--- src/rtl/pulse_timing_gen.sv ---
// Multi-channel pulse timing generator: a free-running or one-shot period counter
// with per-channel compare windows and wrap-synchronised configuration updates.
module pulse_timing_gen #(
    parameter int unsigned CNT_WIDTH  = 16,
    parameter int unsigned NUM_CH     = 4,
    parameter int unsigned DEF_PERIOD = 5000
) (
    input  logic                          clk_in,
    input  logic                          rst,
    input  logic                          enable,
    input  logic                          oneshot,
    input  logic                          start,
    input  logic [CNT_WIDTH-1:0]          cfg_period,
    input  logic [NUM_CH*CNT_WIDTH-1:0]   cfg_on,
    input  logic [NUM_CH*CNT_WIDTH-1:0]   cfg_off,
    input  logic                          cfg_load,
    output logic [CNT_WIDTH-1:0]          cnt_value,
    output logic                          zero,
    output logic [NUM_CH-1:0]             ch_out,
    output logic                          busy,
    output logic                          cfg_pending
);

    localparam int unsigned CFG_W = NUM_CH * CNT_WIDTH;

    typedef enum logic {
        ST_IDLE = 1'b0,
        ST_RUN  = 1'b1
    } state_t;

    state_t                 state;
    logic                   mode_os;
    logic [CNT_WIDTH-1:0]   act_period;
    logic [CFG_W-1:0]       act_on;
    logic [CFG_W-1:0]       act_off;
    logic [CNT_WIDTH-1:0]   stg_period;
    logic [CFG_W-1:0]       stg_on;
    logic [CFG_W-1:0]       stg_off;

    logic                   wrap_c;
    logic                   start_req_c;
    logic [NUM_CH-1:0]      win_c;

    // Plain, wrap-around or empty window depending on the order of on/off.
    function automatic logic in_window(
        input logic [CNT_WIDTH-1:0] cnt,
        input logic [CNT_WIDTH-1:0] on_v,
        input logic [CNT_WIDTH-1:0] off_v
    );
        logic hit;
        hit = 1'b0;
        if (on_v < off_v) begin
            hit = (cnt >= on_v) && (cnt < off_v);
        end else if (on_v > off_v) begin
            hit = (cnt >= on_v) || (cnt < off_v);
        end
        return hit;
    endfunction

    always_comb begin
        wrap_c      = (cnt_value >= act_period);
        start_req_c = oneshot ? start : enable;
        win_c       = '0;
        for (int i = 0; i < NUM_CH; i++) begin
            win_c[i] = in_window(cnt_value,
                                 act_on[i*CNT_WIDTH +: CNT_WIDTH],
                                 act_off[i*CNT_WIDTH +: CNT_WIDTH]);
        end
    end

    always_ff @(posedge clk_in or posedge rst) begin
        if (rst) begin
            state       <= ST_IDLE;
            mode_os     <= 1'b0;
            cnt_value   <= '0;
            zero        <= 1'b0;
            ch_out      <= '0;
            busy        <= 1'b0;
            cfg_pending <= 1'b0;
            act_period  <= CNT_WIDTH'(DEF_PERIOD);
            act_on      <= '0;
            act_off     <= '0;
            stg_period  <= '0;
            stg_on      <= '0;
            stg_off     <= '0;
        end else begin
            case (state)
                ST_IDLE: begin
                    cnt_value   <= '0;
                    zero        <= 1'b0;
                    ch_out      <= '0;
                    cfg_pending <= 1'b0;
                    if (cfg_load) begin
                        act_period <= cfg_period;
                        act_on     <= cfg_on;
                        act_off    <= cfg_off;
                    end
                    if (start_req_c) begin
                        state   <= ST_RUN;
                        busy    <= 1'b1;
                        mode_os <= oneshot;
                    end
                end
                ST_RUN: begin
                    zero   <= (cnt_value == '0);
                    ch_out <= win_c;
                    if (wrap_c) begin
                        // New config (fresh load wins over staged) takes effect as the count restarts.
                        cnt_value   <= '0;
                        cfg_pending <= 1'b0;
                        if (cfg_load) begin
                            act_period <= cfg_period;
                            act_on     <= cfg_on;
                            act_off    <= cfg_off;
                        end else if (cfg_pending) begin
                            act_period <= stg_period;
                            act_on     <= stg_on;
                            act_off    <= stg_off;
                        end
                        if (mode_os || !enable) begin
                            state <= ST_IDLE;
                            busy  <= 1'b0;
                        end
                    end else begin
                        cnt_value <= cnt_value + CNT_WIDTH'(1);
                        if (cfg_load) begin
                            stg_period  <= cfg_period;
                            stg_on      <= cfg_on;
                            stg_off     <= cfg_off;
                            cfg_pending <= 1'b1;
                        end
                    end
                end
                default: begin
                    state <= ST_IDLE;
                    busy  <= 1'b0;
                end
            endcase
        end
    end

endmodule

--- config.mk ---
export PLATFORM = asap7
export DESIGN_NAME = pulse_timing_gen
export DESIGN_NICKNAME = d
export VERILOG_FILES = /design/src/rtl/pulse_timing_gen.sv
export SDC_FILE = /design/constraint.sdc
export NUM_CORES = 1
export LEC_CHECK = 0
export BUFFER_PORTS_ARGS = -buffer_cell BUFx2_ASAP7_75t_R
export CAP_MARGIN = 0
export CELL_PAD_IN_SITES_DETAIL_PLACEMENT = 1
export CELL_PAD_IN_SITES_GLOBAL_PLACEMENT = 1
export CORE_MARGIN = 2.5
export CORE_UTILIZATION = 50
export CORNER = BC
export DETAILED_ROUTE_END_ITERATION = 10
export MAX_ROUTING_LAYER = M5
export PLACE_DENSITY_LB_ADDON = 0.1
export SYNTH_ARGS = -nofsm -noshare
export SYNTH_HDL_FRONTEND = slang
export SYNTH_SLANG_ARGS = --single-unit
--- constraint.sdc ---
# times in ps, capacitances in fF
create_clock -name clk_in -period 1090 [get_ports clk_in]
set_input_delay 0 -clock clk_in [delete_from_list [all_inputs] [get_ports clk_in]]
set_output_delay 0 -clock clk_in [all_outputs]
set_load 0.5 [all_outputs]
Word level (Yosys, flattened, before mapping). Cells that the tools add are included. Widths: inputs -> output; s select.

Register bits: 313. Output and inout port bits: 23. Input port bits: 150. Word-level logic and storage cells: 93.

Equality and inequality tests: 6. Bitwise logic cells: 2. Order comparisons: 17. Reduce and logical (&&, ||, !) cells: 15. $add $sub $neg: 1. Muxes and demuxes: 39.

Operators with widths (count): $mux 64 (8); $pmux 64 s2 (2); $lt 16x16->1 (8); $ge 16x16->1 (5); $mux 16 (5); $gt 16x16->1 (4); $pmux 16 s2 (2); $mux 1 (17); $add 16x1->16 const B (1); $logic_not 16->1 (1); $reduce_and 3->1 (3); $pmux 1 s2 (4); $pmux 4 s2 (1); $logic_or 1x1->1 (5); $logic_and 1x1->1 (4); $ne 2x1->1 const B (2); $ne 2x2->1 const B (2); $ne 3x2->1 const B (1); $ne 3x3->1 const B (1); $not 1->1 (2); $reduce_and 2->1 (1); $logic_not 1->1 (1).

Longest topological paths before layout. Gate-level depths: netlist of run 1.

Depth after elaboration: 5. Gate-level depth with buffers: 13. Mapped depth without buffers: 8.

Worst setup path before layout of run 1. Ideal clock, no wire load.

Kind: register -> register. Start: register cnt_value[9]. End: register act_off[42]. Library setup time: 14.7 ps. Data required time: 1075.3 ps. Cell stages (with the launch flop): 13. Slack: 807.1 ps. Arrival: 268.3 ps. Buffers on the path: 4. Cells stage by stage: DFFASRHQNx1 > INVx1 > AO22x1 > AO221x1 > AOI211x1 > OA211x2 > BUFx6f > AO21x1 > BUFx6f > BUFx12f > BUFx12f > NAND2x1 > OA21x2.

Word-level cells in the longest chain between the ends: 3.

Ends and longest elaborated chain: start: declaration (RTL line 17) `output logic [CNT_WIDTH-1:0] cnt_value,`; start signal: assignment (RTL line 125) `cnt_value <= cnt_value + CNT_WIDTH'(1);`; $ge 16x16->1 (RTL line 61) `wrap_c = (cnt_value >= act_period);`; $ne 2x1->1 (no line); $reduce_and 3->1 (no line); end signal: assignment (RTL line 96) `act_off <= cfg_off;`; end signal: assignment (RTL line 114) `act_off <= cfg_off;`; end signal: assignment (RTL line 118) `act_off <= stg_off;`; end: declaration (RTL line 35) `logic [CFG_W-1:0] act_off;`.

Every way passes these cells. A chain may end at the register's enable or synchronous reset.

Worst setup path after layout of run 1.
Start: register cnt_value[11]. End: register act_off[9].

The elaborated chain is that of the path after synthesis.

==> run_results.csv, run 1 <==
group,metric,value,unit
finish,final_cell_mix,"BUFx2 (941), NAND2x1 (324), DFFASRHQNx1 (313), TIEHIx1 (313), OA21x2 (305)",
global_routing,grt_busiest_layer,"M2",
synth,ys_types,42,
clock_network,cts_buffers,19,
global_routing,grt_start_max_net_pins,117,
route,wl_m2,3050,um
sta,fin_tns_setup,0,ps
synth,synth_seq_cells,313,
die,die_w,28.8,um
synth,avgSynthCellArea,0.143,sq um
sta,slew_violations,164,
sta,setup-violations-final,0,
clock_network,htree_levels,1,
pwr,powerDensity,6170,nW/um^2
finish,fillers,4420,
die,std_cell_rows,87,
route,wl_per_cell,2.70,um
global_routing,use_m4,2.36,%
global_routing,grt_first_pass_wirelength,11900,um
route,first_iter_violations,696,
sta,period_share,59.9,%
place,place_area,303,sq um
clock_network,clock-sinks,313,
sta,max_slew_margin,-20.8,%
critical_path,start_kind,"flip-flop",
clock_network,cts.clk_slew.worst_paths,16,ps
place,dpl.cell_count,2502,
die,fp.dieH,28.8,um
route,ant_nets,0,
clock_network,clock_latency,72,ps
die,core_area,557,sq um
route,m4_length,874,um
critical_path,critical_path_required,1142,ps
finish,diodes,0,
sta,skew,8.44,ps
global_routing,grt-ovfl-total,0,
finish,syn2layout_area_growth,29.8,%
synth,syn_area,283,sq um
sta,finalHoldViolations,1,
sta,rsz0062_at_grt,"false",
sta,fmax,1530,MHz
global_routing,use_m3,23.8,%
clock_network,root_buffer,"BUFx8",
global_routing,grt.total_usage,14.3,%
die,ios,173,
route,drt-pass1-iter-count,6,
finish,finalCoreUtilization,65.9,%
finish,drive_gt1_share,49.9,%
place,dp_hpwl,4750,um
critical_path,critPathKind,"flip-flop to flip-flop",
route,drc,0,
critical_path,crit_arrival,705,ps
clock_network,cts_resized,0,
critical_path,reg2reg_slack,437,ps
critical_path,crit_fanout,98,
route,via_count,24000,
synth,synth_seq_area_share,41.9,%
critical_path,end_kind,"flip-flop",
route,via_per_inst,7.28,
pwr,power.static_leakage,197,nW
sta,fin_hold_ws,-4.12,ps
status,violations,"negative hold slack, max-slew violations",
sta,post-route-min-period,653,ps
die,start_util,50.8,%
clock_network,clock_path_buffers,3,
synth,yosys_warnings,1,
place,io_buffers,172,
die,dieArea,829,sq um
pwr,peakVddDrop,2.17,mV
route,wl,8920,um
finish,final_common_cell,"BUFx2",
clock_network,cts_tree,"done",
synth,netlist_instances,1975,
finish,design_area,367,sq um
global_routing,grt_pass1_vias,21200,
global_routing,grtUsagem2,25.1,%
route,dr_wl_m3,4780,um
worst_hold_path,worst_hold_path_type,"input port to async pin",
sta,tightestPinTransition,387,ps
status,outcome,"complete, but fails checks",
run,max_cap_viol_count,0,
finish,nets,3266,
finish,stdcell_count,3303,
place,gp_congestion,0.624,
[Yosys cell counts, drive strengths merged]
cell,n,area share (%)
NAND2,325,10
DFFASRHQN,313,42
OA21,305,11
AO21,182,5.6
NOR2,151,4.7
BUF,142,4.5
INV,114,1.8
XNOR2,81,4.6
OA211,48,2.0
MAJ,46,2.1
AND2,38,1.2
AO22,38,1.8
AOI22,22,1.1
AO221,21,1.1
XOR2,18,1.0
AND4,17,0.61
OR2,17,0.53
AND3,16,0.49
OR3,12,0.37
AOI21,10,0.41
OA222,9,0.56
AND5,8,0.33
AOI211,8,0.49
OA22,7,0.36
AOI221,5,0.36
OR4,5,0.18
OAI21,4,0.16
AO222,3,0.19
NAND3,2,0.11
OAI22,2,0.10
OR5,2,0.082
AO211,1,0.082
AO32,1,0.041
OA31,1,0.077
TIEHI,1,0.015
[logic make-up (layout without fill, tap and decap cells)]
kind of cell             Yosys count  after routing  synth area share (%)
AO/OA/AOI/OAI                    667            667                  25.4
XOR/XNOR                          99             99                  5.62
adder cells (fa/ha/maj)           46             46                  2.13
buffers and inverters            256           1098                  6.25
flip-flops                       313            313                  41.9
other                              1            313                0.0155
AND/OR/NAND/NOR                  593            593                  18.6
[cell type report]
cell class	count	area (sq um)	share of cell area (%)
Tie cell	313	13.7	3.73
Clock inverter	6	1.09	0.298
Timing Repair Buffer	950	69.8	19.0
Clock buffer	28	7.20	1.96
Tap cell	174	5.07	1.38
Multi-Input combinational cell	1405	147	39.9
Inverter	114	5.04	1.37
Sequential cell	313	119	32.3
[routing by layer]
layer | part of all wire, % | vias up
M2 | 34 | 13600
M3 | 54 | 1558
M1 | - | 8680
M5 | 2.5 | 0
M6 | 0 | 0
M4 | 9.8 | 164
M7 | 0 | -
[through the flow]
step / power [mW] / worst slack, ps
floorplan: 1.69 / 278
global placement: 1.77 / 524
detailed placement: 1.78 / 515
CTS: 2.20 / 512
global route: 2.32 / 461
finish: 2.27 / 437
[repair_timing]
action                    4_1_cts  5_1_grt
setup buffers                   0        0
hold buffers                  508      259
hold endpoints to repair      352      252
[flip-flops by register name (all words and copies together), names as in the netlist]
name	flops
stg_on	64
cnt_value	16
stg_off	64
state	1
ch_out	4
cfg_pending	1
busy	1
zero	1
act_period	16
mode_os	1
act_off	64
act_on	64
stg_period	16
[worst max-delay path, cell delays in order, from the launching register on]
cell,delay (ps)
DFFASRHQNx1,96
INVx1,80
OA211x2,36
AO221x1,17
AOI211x1,17
OA211x2,50
AO21x2,67
BUFx6f,37
BUFx6f,48
NAND2x1,33
OA21x2,20
[report_power, final]
group / internal [mW] / switching, mW / total, mW / leakage (nW)
logic: 0.633 / 0.409 / 1.04 / 152
registers: 0.620 / 0.246 / 0.867 / 38.1
clock network: 0.189 / 0.169 / 0.358 / 7.61
total: 1.44 / 0.825 / 2.27 / 197
[worst paths after layout]
kind | start | to | depth (start not counted)
worst min register to register | act_period[0] | act_period[0] | 2
min in group clk_in | cfg_off[35] | stg_off[35] | 7
max in group asynchronous | rst | act_period[12] | 8
worst max-delay path | cnt_value[11] | act_off[9] | 10
worst min-delay path | rst | stg_off[42] | 7
worst max register to register | cnt_value[11] | act_off[9] | 10
(Power assumes the default switching activity.)
==> run 2, diff against run 1 <==
ABC_AREA = 1   (was not set)
clock period = 660 ps   (was 1090 ps; I/O delays follow)
==> run 2 against run 1 <==
The run now ends clean; cell count is 26% higher; clock-buffer cell count is 2 lower; routed wire length rose by 25%; first-iteration DRC count is 43% lower; synthesized cell count grew 38%; flip-flop and latch count is the same; non-clock buffer count up 76; core utilization decreased by 2.2 points; sequential share of layout area fell by 5.4 points; largest cell class unchanged; highest routed layer unchanged.
==> run_results.csv, run 2 <==
group,metric,value,unit
sta,setup-violations-final,0,
finish,drive_gt1_share,33.6,%
sta,post-route-min-period,469,ps
pwr,p_comb_share,62.1,%
sta,tightestPinTransition,314,ps
global_routing,grt-ovfl-total,0,
clock_network,clock_latency,73,ps
synth,synthArstFlopShare,100,%
clock_network,cts.clk_slew.worst_paths,16,ps
clock_network,root_buffer,"BUFx8",
clock_network,clock_path_buffers,3,
finish,design_area,441,sq um
finish,stdcell_count,4177,
global_routing,grt.total_usage,15.9,%
critical_path,start_kind,"flip-flop",
critical_path,reg2reg_slack,191,ps
pwr,power.static_leakage,244,nW
critical_path,rr_startpoint,"cnt_value[14]",
global_routing,grt_first_pass_wirelength,15600,um
sta,slew_violations,0,
sta,period_share,71.1,%
worst_hold_path,whs_path_depth,7,
route,drc,0,
critical_path,critical_path_required,715,ps
pwr,p_sw,2.57,mW
clock_network,htree_levels,1,
critical_path,end_kind,"flip-flop",
critical_path,worstPathCellList,"INVx3, NAND2x1, MAJx2, OAI21x1, AOI21x1, OAI21x1, NOR2x2, BUFx6f, BUFx3, NAND3x1, BUFx2, NAND2x1, BUFx2",
route,via_per_inst,6.86,
synth,netlist_instances,2730,
die,std_cell_rows,97,
sta,finalHoldViolations,0,
pwr,clockPowerShare,10.9,%
die,core_area,692,sq um
global_routing,grt_start_max_net_pins,90,
die,fp.dieH,31.5,um
critical_path,cp_top_family,"buffers and inverters",
worst_hold_path,worst_hold_path_type,"input port to flip-flop",
status,outcome,"complete, no violations",
synth,yosys_warnings,1,
synth,synth_top_area_share,33.8,%
place,dp_hpwl,6540,um
finish,nets,4072,
route,first_iter_violations,396,
place,dpl.cell_count,3332,
clock_network,cts_tree,"done",
synth,yosysMostFrequentCell,"NAND2x1",
worst_hold_path,whs_endpoint,"act_off[48]",
critical_path,reg2reg_to,"stg_period[7]",
critical_path,critPathKind,"flip-flop to flip-flop",
synth,synth_seq_area_share,33.8,%
die,die_w,31.5,um
synth,yosysTopAreaCell,"DFFASRHQNx1",
finish,fillers,5659,
critical_path,r2r_cells,13,
worst_hold_path,hold_start,"cfg_off[48]",
sta,skew,10.7,ps
synth,avgSynthCellArea,0.129,sq um
finish,diodes,0,
synth,synth_seq_cells,313,
route,ant_nets,0,
sta,fin_tns_setup,0,ps
sta,fmax,2130,MHz
route,via_count,28600,
place,gp_congestion,0.627,
synth,ys_top_cells_by_count,"NAND2x1 (668), INVx1 (353), DFFASRHQNx1 (313)",
finish,syn2layout_area_growth,25.7,%
place,io_buffers,172,
route,drt-pass1-iter-count,7,
run,max_cap_viol_count,0,
critical_path,cp_num_buf_inv,5,
synth,ys_types,40,
pwr,peakVddDrop,4.49,mV
synth,synth-main-ff-cell,"DFFASRHQNx1",
place,place_area,374,sq um
route,wl,11200,um
clock_network,clock-sinks,313,
sta,rsz0062_at_grt,"false",
die,ios,173,
critical_path,slowest_delay,115,ps
finish,final_cell_mix,"BUFx2 (984), NAND2x1 (666), INVx1 (351)",
sta,max_slew_margin,1.98,%
pwr,internal-power,2.77,mW
critical_path,slowest_stage,"DFFASRHQNx1",
global_routing,grt_pass1_vias,27200,
route,wl_per_cell,2.67,um
finish,final_common_cell,"BUFx2",
pwr,seqPwrFrac,27.0,%
critical_path,crit_fanout,30,
pwr,p_sw_share,48.1,%
synth,syn_area,351,sq um
die,start_util,50.7,%
pwr,powerDensity,12100,nW/um^2
critical_path,crit_arrival,524,ps
die,dieArea,992,sq um
clock_network,cts_buffers,19,
synth,synth_area_leaders,"DFFASRHQNx1 (34%), NAND2x1 (17%), NAND3x1 (7.5%), OAI21x1 (6.8%), NOR2x1 (6.5%)",
==> run 2: cell types whose count changed in the layout (fill, tap and decap cells not counted), sizes merged, moves of 113 or more <==
| cell | delta |
|---|---|
| INV | +252 |
| NAND2 | +403 |
| NAND3 | +163 |
| NOR2 | +113 |
| OA21 | -278 |
| OAI21 | +200 |
==> run 2: worst max-delay path by stage <==
stage                  start              to  slack [ps]  cells past startpoint
2_1_floorplan            rst  act_period[12]         249                      1
3_3_place_gp   cnt_value[14]   stg_period[9]         248                     11
3_5_place_dp   cnt_value[14]   stg_period[9]         245                     11
4_1_cts        cnt_value[14]     stg_off[44]         216                     13
5_1_grt        cnt_value[14]   stg_period[7]         188                     13
6_report       cnt_value[14]   stg_period[7]         191                     13
==> run 2: final cells by class <==
cell class                      count  area, sq um  share of cell area (%)
Clock inverter                      7         1.08                   0.245
Timing Repair Buffer             1026         76.7                    17.4
Clock buffer                       26         6.90                    1.56
Inverter                          365         16.4                    3.72
Tie cell                          313         13.7                    3.10
Multi-Input combinational cell   1884          201                    45.5
Sequential cell                   313          119                    26.9
Tap cell                          243         7.09                    1.61
==> run 2: per-layer routing <==
layer	up-vias	GRT usage [%]	routed length, um
M7	-	-	0
M6	0	-	0
M5	0	2.39	385
M4	221	2.00	858
M3	1549	29.6	6430
M2	16300	24.3	3480
M1	10600	-	-
==> run 2: worst register-to-register path: stages (launching register included) <==
cell	delay, ps
DFFASRHQNx1	115
INVx3	44
NAND2x1	19
MAJx2	21
OAI21x1	10
AOI21x1	15
OAI21x1	21
NOR2x2	47
BUFx6f	41
BUFx3	63
NAND3x1	15
BUFx2	19
NAND2x1	7
BUFx2	16
==> run 2: cells by family (layout without fill, tap and decap cells) <==
family,count (synthesis),in the layout,share of synthesized area (%)
xor+xnor,85,85,3.89
fa+ha+maj,60,60,2.24
simple gates,1237,1237,35.5
other cells,1,313,0.0125
compound gates,502,502,15.5
flops,313,313,33.8
buf+inv,532,1424,9.04
==> run 2: through the flow <==
| stage | hold WS, ps | util, % | worst slack (ps) | power [mW] |
|---|---|---|---|---|
| CTS | -26.6 | 62.3 | 216 | 5.24 |
| global placement | 17.8 | 54.1 | 248 | 4.34 |
| floorplan | 2.92 | - | 249 | 4.10 |
| detailed placement | 18.1 | 54.1 | 245 | 4.39 |
| finish | 1.21 | 63.8 | 191 | 5.35 |
| global route | -2.93 | 63.8 | 188 | 5.50 |
==> run 2: power groups by stage <==
stage          registers [mW]  logic, mW  clock network, mW
2_1_floorplan            1.36       2.74                  0
3_3_place_gp             1.44       2.90                  0
3_5_place_dp             1.44       2.94                  0
4_1_cts                  1.43       3.23              0.582
5_1_grt                  1.46       3.44              0.603
6_report                 1.44       3.32              0.582
==> run 2: what timing repair did <==
| action | in CTS | in global routing |
|---|---|---|
| hold buffers | 674 | 138 |
| setup buffers | 0 | 0 |
| resized for setup | 0 | 0 |
| endpoints found under the hold margin | 449 | 212 |
==> run 3, diff against run 2 <==
CORE_UTILIZATION = 45   (was 50)
clock period = 385 ps   (was 660 ps; I/O delays follow)
==> run 3 against run 2 <==
Register-to-register slack lost 180 ps; sequential share of layout area shrank 0.47 points; total power grew 71%; global-route usage shrank 1.3 points; clock power grew 66%; routed wire length shrank 3.0%.
==> run_results.csv, run 3 (synthesis results as in run 2) <==
group,metric,value,unit
clock_network,root_buffer,"BUFx8",
route,ant_nets,0,
route,wl,10800,um
sta,fmax,2670,MHz
global_routing,grt_pass1_vias,27000,
die,die_w,32.9,um
die,core_area,767,sq um
clock_network,cts_tree,"done",
critical_path,cp_num_buf_inv,4,
sta,period_share,97.2,%
finish,final_cell_mix,"BUFx2 (1048), NAND2x1 (666), INVx1 (351)",
sta,slew_violations,0,
global_routing,grt_start_max_net_pins,71,
clock_network,htree_levels,1,
pwr,powerDensity,20400,nW/um^2
die,std_cell_rows,102,
route,first_iter_violations,450,
place,io_buffers,172,
clock_network,cts.clk_slew.worst_paths,15,ps
die,fp.dieH,32.9,um
pwr,peakVddDrop,7.84,mV
sta,max_slew_margin,6.87,%
critical_path,crit_arrival,430,ps
sta,skew,9.67,ps
sta,post-route-min-period,374,ps
critical_path,start_kind,"flip-flop",
die,ios,173,
sta,rsz0062_at_grt,"false",
critical_path,crit_fanout,31,
die,start_util,45.7,%
route,drc,0,
finish,diodes,0,
run,max_cap_viol_count,0,
finish,drive_gt1_share,35.2,%
critical_path,slowest_delay,84,ps
sta,tightestPinTransition,298,ps
global_routing,grt-ovfl-total,0,
place,dpl.cell_count,3382,
critical_path,critPathKind,"flip-flop to flip-flop",
clock_network,cts_buffers,19,
route,via_per_inst,6.64,
sta,fin_tns_setup,0,ps
clock_network,post-cts-setup-buffer-count,0,
status,outcome,"complete, no violations",
critical_path,critical_path_required,440,ps
critical_path,end_kind,"flip-flop",
finish,finalCoreUtilization,58.5,%
finish,fillers,6061,
finish,stdcell_count,4286,
finish,nets,4167,
clock_network,clock_latency,73,ps
clock_network,clock-sinks,313,
place,gp_congestion,0.642,
global_routing,grt_first_pass_wirelength,15400,um
pwr,power.static_leakage,252,nW
critical_path,worstPathCellList,"INVx3, NAND2x1, MAJx2, OAI21x1, AOI21x1, OAI21x1, NOR2x2, BUFx6f, NAND3x1, BUFx2, NAND2x1, BUFx2",
finish,syn2layout_area_growth,27.9,%
critical_path,reg2reg_slack,11,ps
sta,finalHoldViolations,0,
route,wl_per_cell,2.53,um
place,dp_hpwl,6820,um
critical_path,slowest_stage,"DFFASRHQNx1",
sta,setup-violations-final,0,
route,via_count,28500,
global_routing,grt.total_usage,14.6,%
finish,final_common_cell,"BUFx2",
route,drt-pass1-iter-count,4,
clock_network,clock_path_buffers,3,
worst_hold_path,worst_hold_path_type,"input port to flip-flop",
critical_path,cp_top_family,"buffers and inverters",
die,dieArea,1080,sq um
run 3: cell types whose count changed in the layout (fill, tap and decap cells not counted), moves of 2 or more:
cell	before	now
BUFx3	25	57
INVx4	5	3
BUFx2	984	1048
BUFx6f	16	20
run 3: final cells by class:
class                           instances  area (sq um)  area share, %
Inverter                              365          16.4           3.66
Clock buffer                           30          6.82           1.52
Tap cell                              256          7.46           1.66
Timing Repair Buffer                 1121          84.9           18.9
Tie cell                              313          13.7           3.05
Multi-Input combinational cell       1884           201           44.7
Sequential cell                       313           119           26.4
Clock inverter                          4         0.408         0.0909
run 3: tightest hold or removal path: stages:
cell and delay [ps]:
BUFx2 11, BUFx2 12, BUFx2 13, BUFx2 15, AO21x1 16, NAND2x1 11
NAND2x1 7
run 3: stage by stage:
stage                     worst slack (ps)  instance area (sq um)  total power, mW  hold WS (ps)
after CTS                             36.0                    435             9.01         -42.0
after global placement                57.3                    378             7.51          16.6
final                                 10.7                    449             9.14          2.03
after global routing                  10.4                    449             9.44        -0.712
after detailed placement              54.0                    378             7.58          15.3
after floorplan                        109                    365             7.02          2.92
run 3: repair_timing:
item	in CTS	in global routing
endpoints found under the setup margin	0	0
hold buffers	685	185
endpoints found under the hold margin	530	200
run 3: worst paths after layout:
kind	from	to	cells after the start
max in group asynchronous	rst	act_on[18]	10
hold reg to reg	busy	busy	2
setup / recovery	cnt_value[14]	stg_on[27]	12
min in group asynchronous	rst	act_period[7]	8
setup reg to reg	cnt_value[14]	stg_on[27]	12
hold / removal	cfg_on[61]	act_on[61]	7
run 3: layer usage:
metal  up-vias  wire length, um  global-route usage [%]
M5           0              374                    2.11
M7           -                0                       -
M1       10800                -                       -
M6           0                0                       -
M2       16300             3600                    22.6
M4         199              681                    1.77
M3        1228             6170                    26.9
run 3: where the power goes:
group          switching, mW  internal, mW  total, mW  leakage [nW]
Clock                  0.476         0.491      0.967          6.88
Combinational           3.34          2.42       5.75           209
Sequential             0.563          1.86       2.43          35.4
Total                   4.38          4.77       9.14           252
